==> src/rtl/rf_wb_arbiter_if.sv <==
// rf_wb_arbiter_if: writeback request sources plus register_bank write port
//   s0_*/s1_*  valid/ready request channels: addr, lane mask, lane data
//   write_en, waddr, wdata  registered write to register_bank
//   wb_pending  per-register outstanding-write scoreboard
//   idle        nothing queued and output stage empty
interface rf_wb_arbiter_if #(
    parameter int LANES = 8,
    parameter int DW    = 32,
    parameter int AW    = 4
);
    logic                  s0_valid;
    logic                  s0_ready;
    logic [AW-1:0]         s0_addr;
    logic [LANES-1:0]      s0_mask;
    logic [LANES*DW-1:0]   s0_data;
    logic                  s1_valid;
    logic                  s1_ready;
    logic [AW-1:0]         s1_addr;
    logic [LANES-1:0]      s1_mask;
    logic [LANES*DW-1:0]   s1_data;
    logic [LANES-1:0]      write_en;
    logic [AW-1:0]         waddr;
    logic [LANES*DW-1:0]   wdata;
    logic [2**AW-1:0]      wb_pending;
    logic                  idle;
    modport master (
        output s0_valid, s0_addr, s0_mask, s0_data,
        output s1_valid, s1_addr, s1_mask, s1_data,
        input  s0_ready, s1_ready, write_en, waddr, wdata, wb_pending, idle
    );
    modport slave (
        input  s0_valid, s0_addr, s0_mask, s0_data,
        input  s1_valid, s1_addr, s1_mask, s1_data,
        output s0_ready, s1_ready, write_en, waddr, wdata, wb_pending, idle
    );
endinterface

==> src/rtl/rf_wb_arbiter.sv <==
// rf_wb_arbiter: round-robin share of the register_bank write port between ALU (src 0) and LSU (src 1)
//   clk    clock
//   rst_n  asynchronous active-low reset
//   bus    rf_wb_arbiter_if.slave: two valid/ready sources in, bank write port,
//          wb_pending scoreboard and idle out
module rf_wb_arbiter #(
    parameter int LANES = 8,
    parameter int DW    = 32,
    parameter int AW    = 4,
    parameter int DEPTH = 2
) (
    input  logic           clk,
    input  logic           rst_n,
    rf_wb_arbiter_if.slave bus
);
    localparam int PW = $clog2(DEPTH);
    localparam int EW = AW + LANES + LANES * DW;
    logic [EW-1:0]        in_ent [2];
    logic [EW-1:0]        mem    [2][DEPTH];
    logic [EW-1:0]        head   [2];
    logic [DEPTH-1:0]     vld    [2];
    logic [PW-1:0]        wp     [2];
    logic [PW-1:0]        rp     [2];
    logic [EW-1:0]        gnt_ent;
    logic [1:0]           in_valid, ready, ne, push, pop;
    logic                 rr, ov;
    logic [LANES-1:0]     we_q;
    logic [AW-1:0]        addr_q;
    logic [LANES*DW-1:0]  data_q;
    logic [2**AW-1:0]     pend;
    assign in_valid  = {bus.s1_valid, bus.s0_valid};
    assign in_ent[0] = {bus.s0_addr, bus.s0_mask, bus.s0_data};
    assign in_ent[1] = {bus.s1_addr, bus.s1_mask, bus.s1_data};
    // per-slot valid bits make full/empty pure functions of registered state
    for (genvar s = 0; s < 2; s++) begin : g_src
        assign ready[s] = ~&vld[s];
        assign ne[s]    = vld[s][rp[s]];
        assign head[s]  = mem[s][rp[s]];
    end
    assign push = in_valid & ready;
    // rr=0 favours src 0 when both heads are present
    assign pop[0]  = ne[0] & (~ne[1] | ~rr);
    assign pop[1]  = ne[1] & ~pop[0];
    assign gnt_ent = pop[1] ? head[1] : head[0];
    always_ff @(posedge clk) begin
        for (int s = 0; s < 2; s++)
            if (push[s]) mem[s][wp[s]] <= in_ent[s];
    end
    always_ff @(posedge clk or negedge rst_n) begin
        if (!rst_n) begin
            for (int s = 0; s < 2; s++) begin
                vld[s] <= '0;
                wp[s]  <= '0;
                rp[s]  <= '0;
            end
        end else begin
            // push and pop never hit the same slot: pop needs non-empty, push needs non-full
            for (int s = 0; s < 2; s++) begin
                if (pop[s]) begin
                    vld[s][rp[s]] <= 1'b0;
                    rp[s]         <= rp[s] + 1'b1;
                end
                if (push[s]) begin
                    vld[s][wp[s]] <= 1'b1;
                    wp[s]         <= wp[s] + 1'b1;
                end
            end
        end
    end
    always_ff @(posedge clk or negedge rst_n) begin
        if (!rst_n) begin
            rr     <= 1'b0;
            ov     <= 1'b0;
            we_q   <= '0;
            addr_q <= '0;
            data_q <= '0;
        end else begin
            rr   <= (&ne) ? ~rr : rr;
            ov   <= |pop;
            we_q <= (|pop) ? gnt_ent[EW-AW-1 -: LANES] : '0;
            if (|pop) begin
                addr_q <= gnt_ent[EW-1 -: AW];
                data_q <= gnt_ent[LANES*DW-1:0];
            end
        end
    end
    // mask is ignored: a zero-mask entry still blocks readers until it retires
    always_comb begin
        pend = '0;
        if (ov) pend[addr_q] = 1'b1;
        for (int s = 0; s < 2; s++)
            for (int i = 0; i < DEPTH; i++)
                if (vld[s][i]) pend[mem[s][i][EW-1 -: AW]] = 1'b1;
    end
    assign bus.s0_ready   = ready[0];
    assign bus.s1_ready   = ready[1];
    assign bus.write_en   = we_q;
    assign bus.waddr      = addr_q;
    assign bus.wdata      = data_q;
    assign bus.wb_pending = pend;
    assign bus.idle       = ~|vld[0] & ~|vld[1] & ~ov;
endmodule

==> src/flat_wrapper.sv <==
// flat-port wrapper written by rule: the top's interface ports become plain ports
module rf_wb_arbiter_flat 
#(
    parameter int LANES = 8,
    parameter int DW    = 32,
    parameter int AW    = 4,
    parameter int DEPTH = 2
)
  (clk, rst_n, bus_s0_valid, bus_s0_addr, bus_s0_mask, bus_s0_data, bus_s1_valid, bus_s1_addr, bus_s1_mask, bus_s1_data, bus_s0_ready, bus_s1_ready, bus_write_en, bus_waddr, bus_wdata, bus_wb_pending, bus_idle);
  rf_wb_arbiter_if #(.LANES(LANES), .DW(DW), .AW(AW)) bus_i ();
  input  logic clk;
  input  logic rst_n;
  input wire logic [$bits(bus_i.s0_valid)-1:0] bus_s0_valid;
  input wire logic [$bits(bus_i.s0_addr)-1:0] bus_s0_addr;
  input wire logic [$bits(bus_i.s0_mask)-1:0] bus_s0_mask;
  input wire logic [$bits(bus_i.s0_data)-1:0] bus_s0_data;
  input wire logic [$bits(bus_i.s1_valid)-1:0] bus_s1_valid;
  input wire logic [$bits(bus_i.s1_addr)-1:0] bus_s1_addr;
  input wire logic [$bits(bus_i.s1_mask)-1:0] bus_s1_mask;
  input wire logic [$bits(bus_i.s1_data)-1:0] bus_s1_data;
  output wire logic [$bits(bus_i.s0_ready)-1:0] bus_s0_ready;
  output wire logic [$bits(bus_i.s1_ready)-1:0] bus_s1_ready;
  output wire logic [$bits(bus_i.write_en)-1:0] bus_write_en;
  output wire logic [$bits(bus_i.waddr)-1:0] bus_waddr;
  output wire logic [$bits(bus_i.wdata)-1:0] bus_wdata;
  output wire logic [$bits(bus_i.wb_pending)-1:0] bus_wb_pending;
  output wire logic [$bits(bus_i.idle)-1:0] bus_idle;
  assign bus_i.s0_valid = bus_s0_valid;
  assign bus_i.s0_addr = bus_s0_addr;
  assign bus_i.s0_mask = bus_s0_mask;
  assign bus_i.s0_data = bus_s0_data;
  assign bus_i.s1_valid = bus_s1_valid;
  assign bus_i.s1_addr = bus_s1_addr;
  assign bus_i.s1_mask = bus_s1_mask;
  assign bus_i.s1_data = bus_s1_data;
  assign bus_s0_ready = bus_i.s0_ready;
  assign bus_s1_ready = bus_i.s1_ready;
  assign bus_write_en = bus_i.write_en;
  assign bus_waddr = bus_i.waddr;
  assign bus_wdata = bus_i.wdata;
  assign bus_wb_pending = bus_i.wb_pending;
  assign bus_idle = bus_i.idle;
  rf_wb_arbiter #(.LANES(LANES), .DW(DW), .AW(AW), .DEPTH(DEPTH)) u_core (.clk(clk), .rst_n(rst_n), .bus(bus_i));
endmodule
==> config.mk <==
export PLATFORM = ihp-sg13g2
export DESIGN_NAME = rf_wb_arbiter_flat
export DESIGN_NICKNAME = d
export VERILOG_FILES = /design/src/rtl/rf_wb_arbiter_if.sv /design/src/rtl/rf_wb_arbiter.sv /design/src/flat_wrapper.sv
export SDC_FILE = /design/constraint.sdc
export NUM_CORES = 1
export LEC_CHECK = 0
export ABC_AREA = 1
export BUFFER_PORTS_ARGS = -buffer_cell sg13g2_buf_2
export CORE_ASPECT_RATIO = 0.8
export CORE_MARGIN = 20
export CORE_UTILIZATION = 53
export DETAILED_ROUTE_END_ITERATION = 16
export GPL_TIMING_DRIVEN = 0
export PLACE_DENSITY_LB_ADDON = 0.3
export SYNTH_ARGS = -nofsm -noshare
export SYNTH_HDL_FRONTEND = slang
export SYNTH_SLANG_ARGS = --single-unit
==> constraint.sdc <==
create_clock -name clk -period 1.12 [get_ports clk]
set_input_delay 0.224 -clock clk [delete_from_list [all_inputs] [get_ports clk]]
set_output_delay 0.224 -clock clk [all_outputs]
set_load 0.03 [all_outputs]
==> results of run 1 <==
[tightest hold or removal path, stage by stage]
cell      delay, ns
buf_2          0.07
nand3b_1       0.07
buf_8          0.12
buf_2          0.12
o21ai_1        0.06
[routing by layer]
metal / up-vias / global-route usage [%] / wire [um]
Metal5: - / 0.0988 / 1020
Metal4: 66 / 2.10 / 32600
Metal3: 3541 / 27.0 / 163000
Metal2: 30088 / 40.5 / 182000
Metal1: 29728 / - / -
[layout by cell type, fill, tap and decap left out, types with 2 or more instances in the layout]
cell and count:
a22oi_1 19, nand3b_1 2, antennanp 2, buf_2 1059, tiehi 1072, o21ai_1 1446, buf_4 180, xnor2_1 2
inv_4 4, buf_8 221, a21oi_2 83, nor2b_2 418, mux2_1 85, nand2_1 1506, buf_16 429, dfrbpq_1 1326
dlygate4sd3_1 538, dfrbpq_2 24, nor2_1 358, a21oi_1 19, nand3_1 17, inv_8 4, inv_1 549, mux2_2 3
nor2b_1 34, buf_1 326, inv_2 13, nand4_1 9, nand2_2 479, nor2_2 89, nand2b_1 267, nor3_2 18
[how the worst min path moves through the flow]
stage                            startpoint            endpoint  slack [ns]
after detailed placement  u_core.mem[0][10]   u_core.mem[0][10]        0.28
after global placement    u_core.mem[0][56]   u_core.mem[0][56]        0.27
after CTS                      bus_s0_valid  u_core.mem[0][535]        0.13
after floorplan            u_core.mem[0][0]    u_core.mem[0][0]        0.26
final                          bus_s0_valid  u_core.mem[0][535]        0.27
after global routing           bus_s0_valid  u_core.mem[0][535]        0.18
[cell type report]
type                    instances  area (um2)  share of cell area [%]
flip-flops and latches       1350       66200                    38.9
multi-input cells            4855       44700                    26.3
repair buffers               2048       27600                    16.3
clock buffers                 227       10300                    6.06
plain buffers                 478       10100                    5.96
tie cells                    1072        7780                    4.58
inverters                     570        3230                    1.90
diodes                          2        10.9                 0.00641
clock inverters                 1        7.26                 0.00427
[power by group through the flow]
stage	Sequential [W]	Clock, W	Combinational [W]
CTS	0.107	0.0445	0.121
floorplan	0.109	0	0.0686
finish	0.108	0.0449	0.132
global route	0.109	0.0462	0.139
detailed placement	0.107	0	0.105
global placement	0.106	0	0.0979
[flip-flops by register name, indices dropped and copies added, names as in the netlist]
name and count:
u_core.bus.waddr 4, u_core.bus.wdata 256, u_core.bus.write_en 8, u_core.mem 1072, u_core.ov 1, u_core.rp 2
u_core.rr 1, u_core.vld 4, u_core.wp 2
[through the flow]
stage / util (%) / hold slack (ns) / area [um2]
finish: 74.8 / 0.275 / 170000
global route: 74.8 / 0.179 / 170000
CTS: 73.2 / 0.132 / 166000
detailed placement: 62.1 / 0.278 / 141000
global placement: 60.6 / 0.275 / 138000
floorplan: - / 0.265 / 130000
[cells by family after synthesis]
group,Yosys count,synth area share (%)
compound gates,1567,12.0
xor+xnor,2,0.0237
buf+inv,1086,9.88
flops,1350,54.0
mux,88,1.30
other cells,1,0.00593
simple gates,3198,22.8
[what timing repair did]
action	4_1_cts	5_1_grt
endpoints found under the hold margin	1073	0
cloned	0	0
endpoints found under the setup margin	1608	1504
hold buffers	538	0
resized for setup	738	432
setup buffers	152	79
pin swaps	78	59
==> impl_metrics.tcl, run 1 <==
set metrics [dict create \
    ios 827 \
    ir_drop_uv 46500 \
    hold_class "primary input to register" \
    power_density_mw_per_mm2 1670 \
    grt_start_max_net_pins 17 \
    yosysMostFrequentCell "nand2_1" \
    first_iter_violations 5051 \
    numCtsBuffers 218 \
    synth_top_area_share_pct 54.0 \
    drtPass1Iterations 6 \
    violations "max-fanout violations, negative setup slack" \
    dp_hpwl_um 276000 \
    nFillCells 8887 \
    reg2reg_to "u_core.bus.write_en[6]" \
    worstSetupPathType "register to register" \
    worst_ep_arrival_time_ns 1.87 \
    fin_ws_ns -0.439 \
    fin_crit_sh_pct 139 \
    grt_use_total_pct 17.1 \
    start_util_pct 53.9 \
    fin_crit_ns 1.56 \
    grt_pass1_wl_um 525000 \
    cp.depth 15 \
    rows 112 \
    post-synth-top-area-cell "dfrbpq_1" \
    antenna_found_initial 9 \
    core_mm2 0.227 \
    critPathRequiredTime_ns 1.43 \
    drv_cap 0 \
    ys_seq_area_share_pct 54.0 \
    dp_slack_ns -1.24 \
    place_congestion 0.583 \
    die_h_um 470 \
    reg2reg_depth 15 \
    hold_viol 0 \
    dieArea_mm2 0.271 \
    root_buffer "buf_16" \
    fmax_ghz 0.641 \
    setup_viol 1440 \
    die_x_um 577 \
    path_buf_inv 10 \
    relSlewSlack_pct 85.6 \
    crit_fanout 5 \
    grt_pass1_vias 61553 \
    synth_common_cells "1583 x nand2_1, 1446 x o21ai_1, 1350 x dfrbpq_1" \
    path_clk_slew_ns 0.03 \
    viasPerCell 5.98 \
    synth_area_mm2 0.122 \
    drv_fanout 1 \
    synth_ff_type "dfrbpq_1" \
    crit_end "u_core.bus.write_en[6]" \
    p_int_w 0.193 \
    clk_latency_ns 0.44 \
    crit_path_frequent_cell "buf_16" \
    portBuffers 826 \
    postRouteWirelength_um 378000 \
    start_kind "register" \
    total_power_w 0.284 \
    reg2reg_slack_ns -0.44 \
    clockBufferDepth 4 \
    tap_cells 0 \
    power_switching_share_pct 32.0 \
    postSynthCellCount 7292 \
    critical-path-top-delay-family "buffers and inverters" \
    critPathLaunch "u_core.vld[2]" \
    htree_levels 5 \
    wl_per_cell_um 35.7 \
    p_seq_share_pct 37.9 \
    vias 63423 \
    path_cells "buf_8 > buf_8 > nand2_2 > nand2_2 > a21oi_2 > buf_2 > buf_8 > buf_8 > buf_16 > buf_16 > buf_16 > buf_16 > buf_16 > o21ai_1 > a21oi_1" \
    max_slew.worst_pin.slew_ns 0.360 \
    slew_viol_final 0 \
    drive_above_1_share_pct 28.5 \
    pwr-share-clk_pct 15.8 \
    switching_power_w 0.0909 \
    crit_slowest_cell "dfrbpq_1" \
    synth_area_per_cell_um2 16.8 \
    fin_cells 10603 \
    slowest_delay_ns 0.19 \
    comb_power_share_pct 46.3 \
    end_kind "register" \
    run_status "finished with violations" \
    layout.nets 11133 \
    r2r_start "u_core.vld[2]" \
    p_leak_nw 5360 \
    ant_nets 0 \
    drc_errors 0 \
    cts_tree "built" \
    yosys_register_bits 1350 \
    area_delta_synth_final_pct 38.8 \
    rsz0062_at_grt "true" \
    synth_warnings 1 \
    ys_types 28 \
    hold_depth 5 \
    fin_skew_ns 0.0186 \
    yosys-top-cells-area "dfrbpq_1 54%, o21ai_1 11%, nand2_1 9.4%" \
    cts_sinks 1350 \
    grt_overflow 0 \
    place_inst 9661 \
    fin_setup_tns_ns -340.94 \
]
(Power assumes the default switching activity.)
==> inputs of run 2 (changes only) <==
ABC_AREA = unset   (was 1)
CORE_UTILIZATION = 52   (was 53)
==> run 2 against run 1 <==
Net effect:
- the flow still finishes with violations (max-fanout violations, negative setup slack)
- total power down 9.6%
- fmax down 2.1%
- clock power about the same
- critical endpoint is now u_core.mem[0][303]
- via count down 20%
- highest routed layer unchanged
==> impl_metrics.tcl, run 2 <==
set metrics [dict create \
    first_iter_violations 3453 \
    ys_types 29 \
    drtPass1Iterations 5 \
    numCtsBuffers 218 \
    dieArea_mm2 0.259 \
    grt_start_max_net_pins 17 \
    cts_tree "built" \
    critPathRequiredTime_ns 1.44 \
    fin_cells 8090 \
    power_density_mw_per_mm2 1600 \
    fin_crit_ns 1.59 \
    die_x_um 564 \
    ios 827 \
    violations "max-fanout violations, negative setup slack" \
    fin_skew_ns 0.0385 \
    yosys_register_bits 1350 \
    p_leak_nw 5300 \
    hold_class "primary input to register" \
    final_cell_mix "1341 x mux2_1, 1336 x dfrbpq_1, 1072 x tiehi" \
    run_status "finished with violations" \
    post-synth-top-area-cell "dfrbpq_1" \
    slew_viol_final 0 \
    power_switching_share_pct 28.2 \
    hold_viol 0 \
    ys_seq_area_share_pct 58.0 \
    core_mm2 0.218 \
    grt_pass1_wl_um 446000 \
    layout.nets 8612 \
    reg2reg_slack_ns -0.47 \
    clockBufferDepth 4 \
    grt_overflow 0 \
    hold_buffers 536 \
    rows 110 \
    tap_cells 0 \
    fin_crit_sh_pct 142 \
    ir_drop_uv 27500 \
    comb_power_share_pct 39.9 \
    drive_above_1_share_pct 22.4 \
    start_kind "register" \
    synth_common_cells "1350 x dfrbpq_1, 1341 x mux2_1, 282 x nand2b_1" \
    place_inst 7204 \
    die_h_um 459 \
    drv_fanout 2 \
    grt_pass1_vias 52251 \
    fin_ws_ns -0.474 \
    synth_area_per_cell_um2 23.3 \
    crit_fanout 8 \
    synth_warnings 1 \
    design_area_mm2 0.161 \
    drc_errors 0 \
    viasPerCell 6.25 \
    critical-path-top-delay-family "buffers and inverters" \
    fmax_ghz 0.628 \
    end_kind "register" \
    cts_sinks 1350 \
    final_common_cell "mux2_1" \
    relSlewSlack_pct 83.7 \
    clk_latency_ns 0.46 \
    hold_start "bus_s0_valid" \
    drv_cap 0 \
    synth_top_area_share_pct 58.0 \
    crit_path_frequent_cell "buf_16" \
    grt_use_total_pct 15.2 \
    largest_register_ffs 1072 \
    worst_ep_arrival_time_ns 1.92 \
    dp_hpwl_um 239000 \
    start_util_pct 52.4 \
    rsz0062_at_grt "true" \
    synth_ff_type "dfrbpq_1" \
    antenna_found_initial 8 \
    postRouteWirelength_um 319000 \
    switching_power_w 0.0724 \
    place_congestion 0.572 \
    slowest_delay_ns 0.22 \
    crit_slowest_cell "buf_1" \
    postSynthCellCount 4901 \
    wl_per_cell_um 39.4 \
    setup_viol 1465 \
    synth_area_mm2 0.114 \
    path_cells "buf_8 > buf_16 > nand2_2 > buf_2 > nand2_2 > or2_2 > buf_16 > buf_16 > buf_8 > buf_4 > buf_1 > mux2_1" \
    vias 50574 \
    r2r_start "u_core.vld[2]" \
    htree_levels 5 \
    ant_nets 0 \
    path_clk_slew_ns 0.03 \
    root_buffer "buf_16" \
    hold_ws_ns 0.0752 \
    path_buf_inv 8 \
    p_seq_share_pct 42.7 \
    worstSetupPathType "register to register" \
    max_slew.worst_pin.slew_ns 0.408 \
    pwr-share-clk_pct 17.4 \
    portBuffers 826 \
    critPathLaunch "u_core.vld[2]" \
    total_power_w 0.257 \
    post_dp_cell_area_mm2 0.132 \
    fin_setup_tns_ns -375.07 \
    yosysMostFrequentCell "dfrbpq_1" \
    area_delta_synth_final_pct 40.8 \
    p_int_w 0.185 \
    yosys-top-cells-area "dfrbpq_1 58%, mux2_1 21%, a221oi_1 3.3%" \
]
## run 2: final timing paths
| path | to | depth (start not counted) |
|---|---|---|
| max | u_core.mem[0][303] | 12 |
| min | u_core.wp[1] | 4 |
| max reg2reg | u_core.mem[0][303] | 12 |
| min reg2reg | u_core.wp[1] | 1 |
| max in group asynchronous | u_core.bus.wdata[56] | 5 |
| min in group asynchronous | u_core.bus.wdata[177] | 2 |
## run 2: area by class of cell
type | count | area, um2
Buffer | 410 | 8270
Tie cell | 1072 | 7780
Sequential cell | 1350 | 66200
Multi-Input combinational cell | 3094 | 42000
Fill cell | 8041 | 57000
Inverter | 9 | 63.5
Clock inverter | 1 | 7.26
Antenna cell | 10 | 54.4
Timing Repair Buffer | 1917 | 25900
Clock buffer | 227 | 10300
## run 2: repair_timing
action / in CTS / in global routing
hold endpoints to repair: 1073 / 1
gates resized for setup: 654 / 339
pin swaps: 66 / 54
setup buffers: 113 / 37
setup endpoints to repair: 1518 / 1621
## run 2: power by group through the flow
stage,Sequential [W],Combinational (W),Clock [W]
after floorplan,0.110,0.0539,0
after global placement,0.108,0.0786,0
after detailed placement,0.109,0.0845,0
after CTS,0.109,0.0965,0.0445
after global routing,0.111,0.109,0.0464
final,0.110,0.103,0.0447
## run 2: cells by family after synthesis
family	after synthesis	share of synthesized area (%)
compound gates	826	7.85
xor+xnor	3	0.0382
buf+inv	456	5.39
flops	1350	58.0
mux	1341	21.3
other cells	1	0.00637
simple gates	924	7.37
## run 2: stage by stage
| stage | setup slack [ns] | util, % |
|---|---|---|
| after CTS | -0.445 | 72.6 |
| after floorplan | -0.0475 | - |
| after detailed placement | -1.19 | 60.8 |
| after global routing | -0.552 | 73.8 |
| final | -0.474 | 73.8 |
| after global placement | -3.47 | 59.5 |
## run 2: metal layers
layer,GRT usage (%),wire (um),part of all wire (%),vias up
Metal3,24.1,137000,43,2309
Metal2,36.2,158000,50,24010
Metal1,-,-,-,24186
Metal4,1.67,21500,6.7,69
Metal5,0.274,1780,0.56,-
## run 2: worst min-delay path, stage by stage
cell	delay (ns)
buf_2	0.07
nand2_2	0.04
buf_1	0.07
xnor2_1	0.06
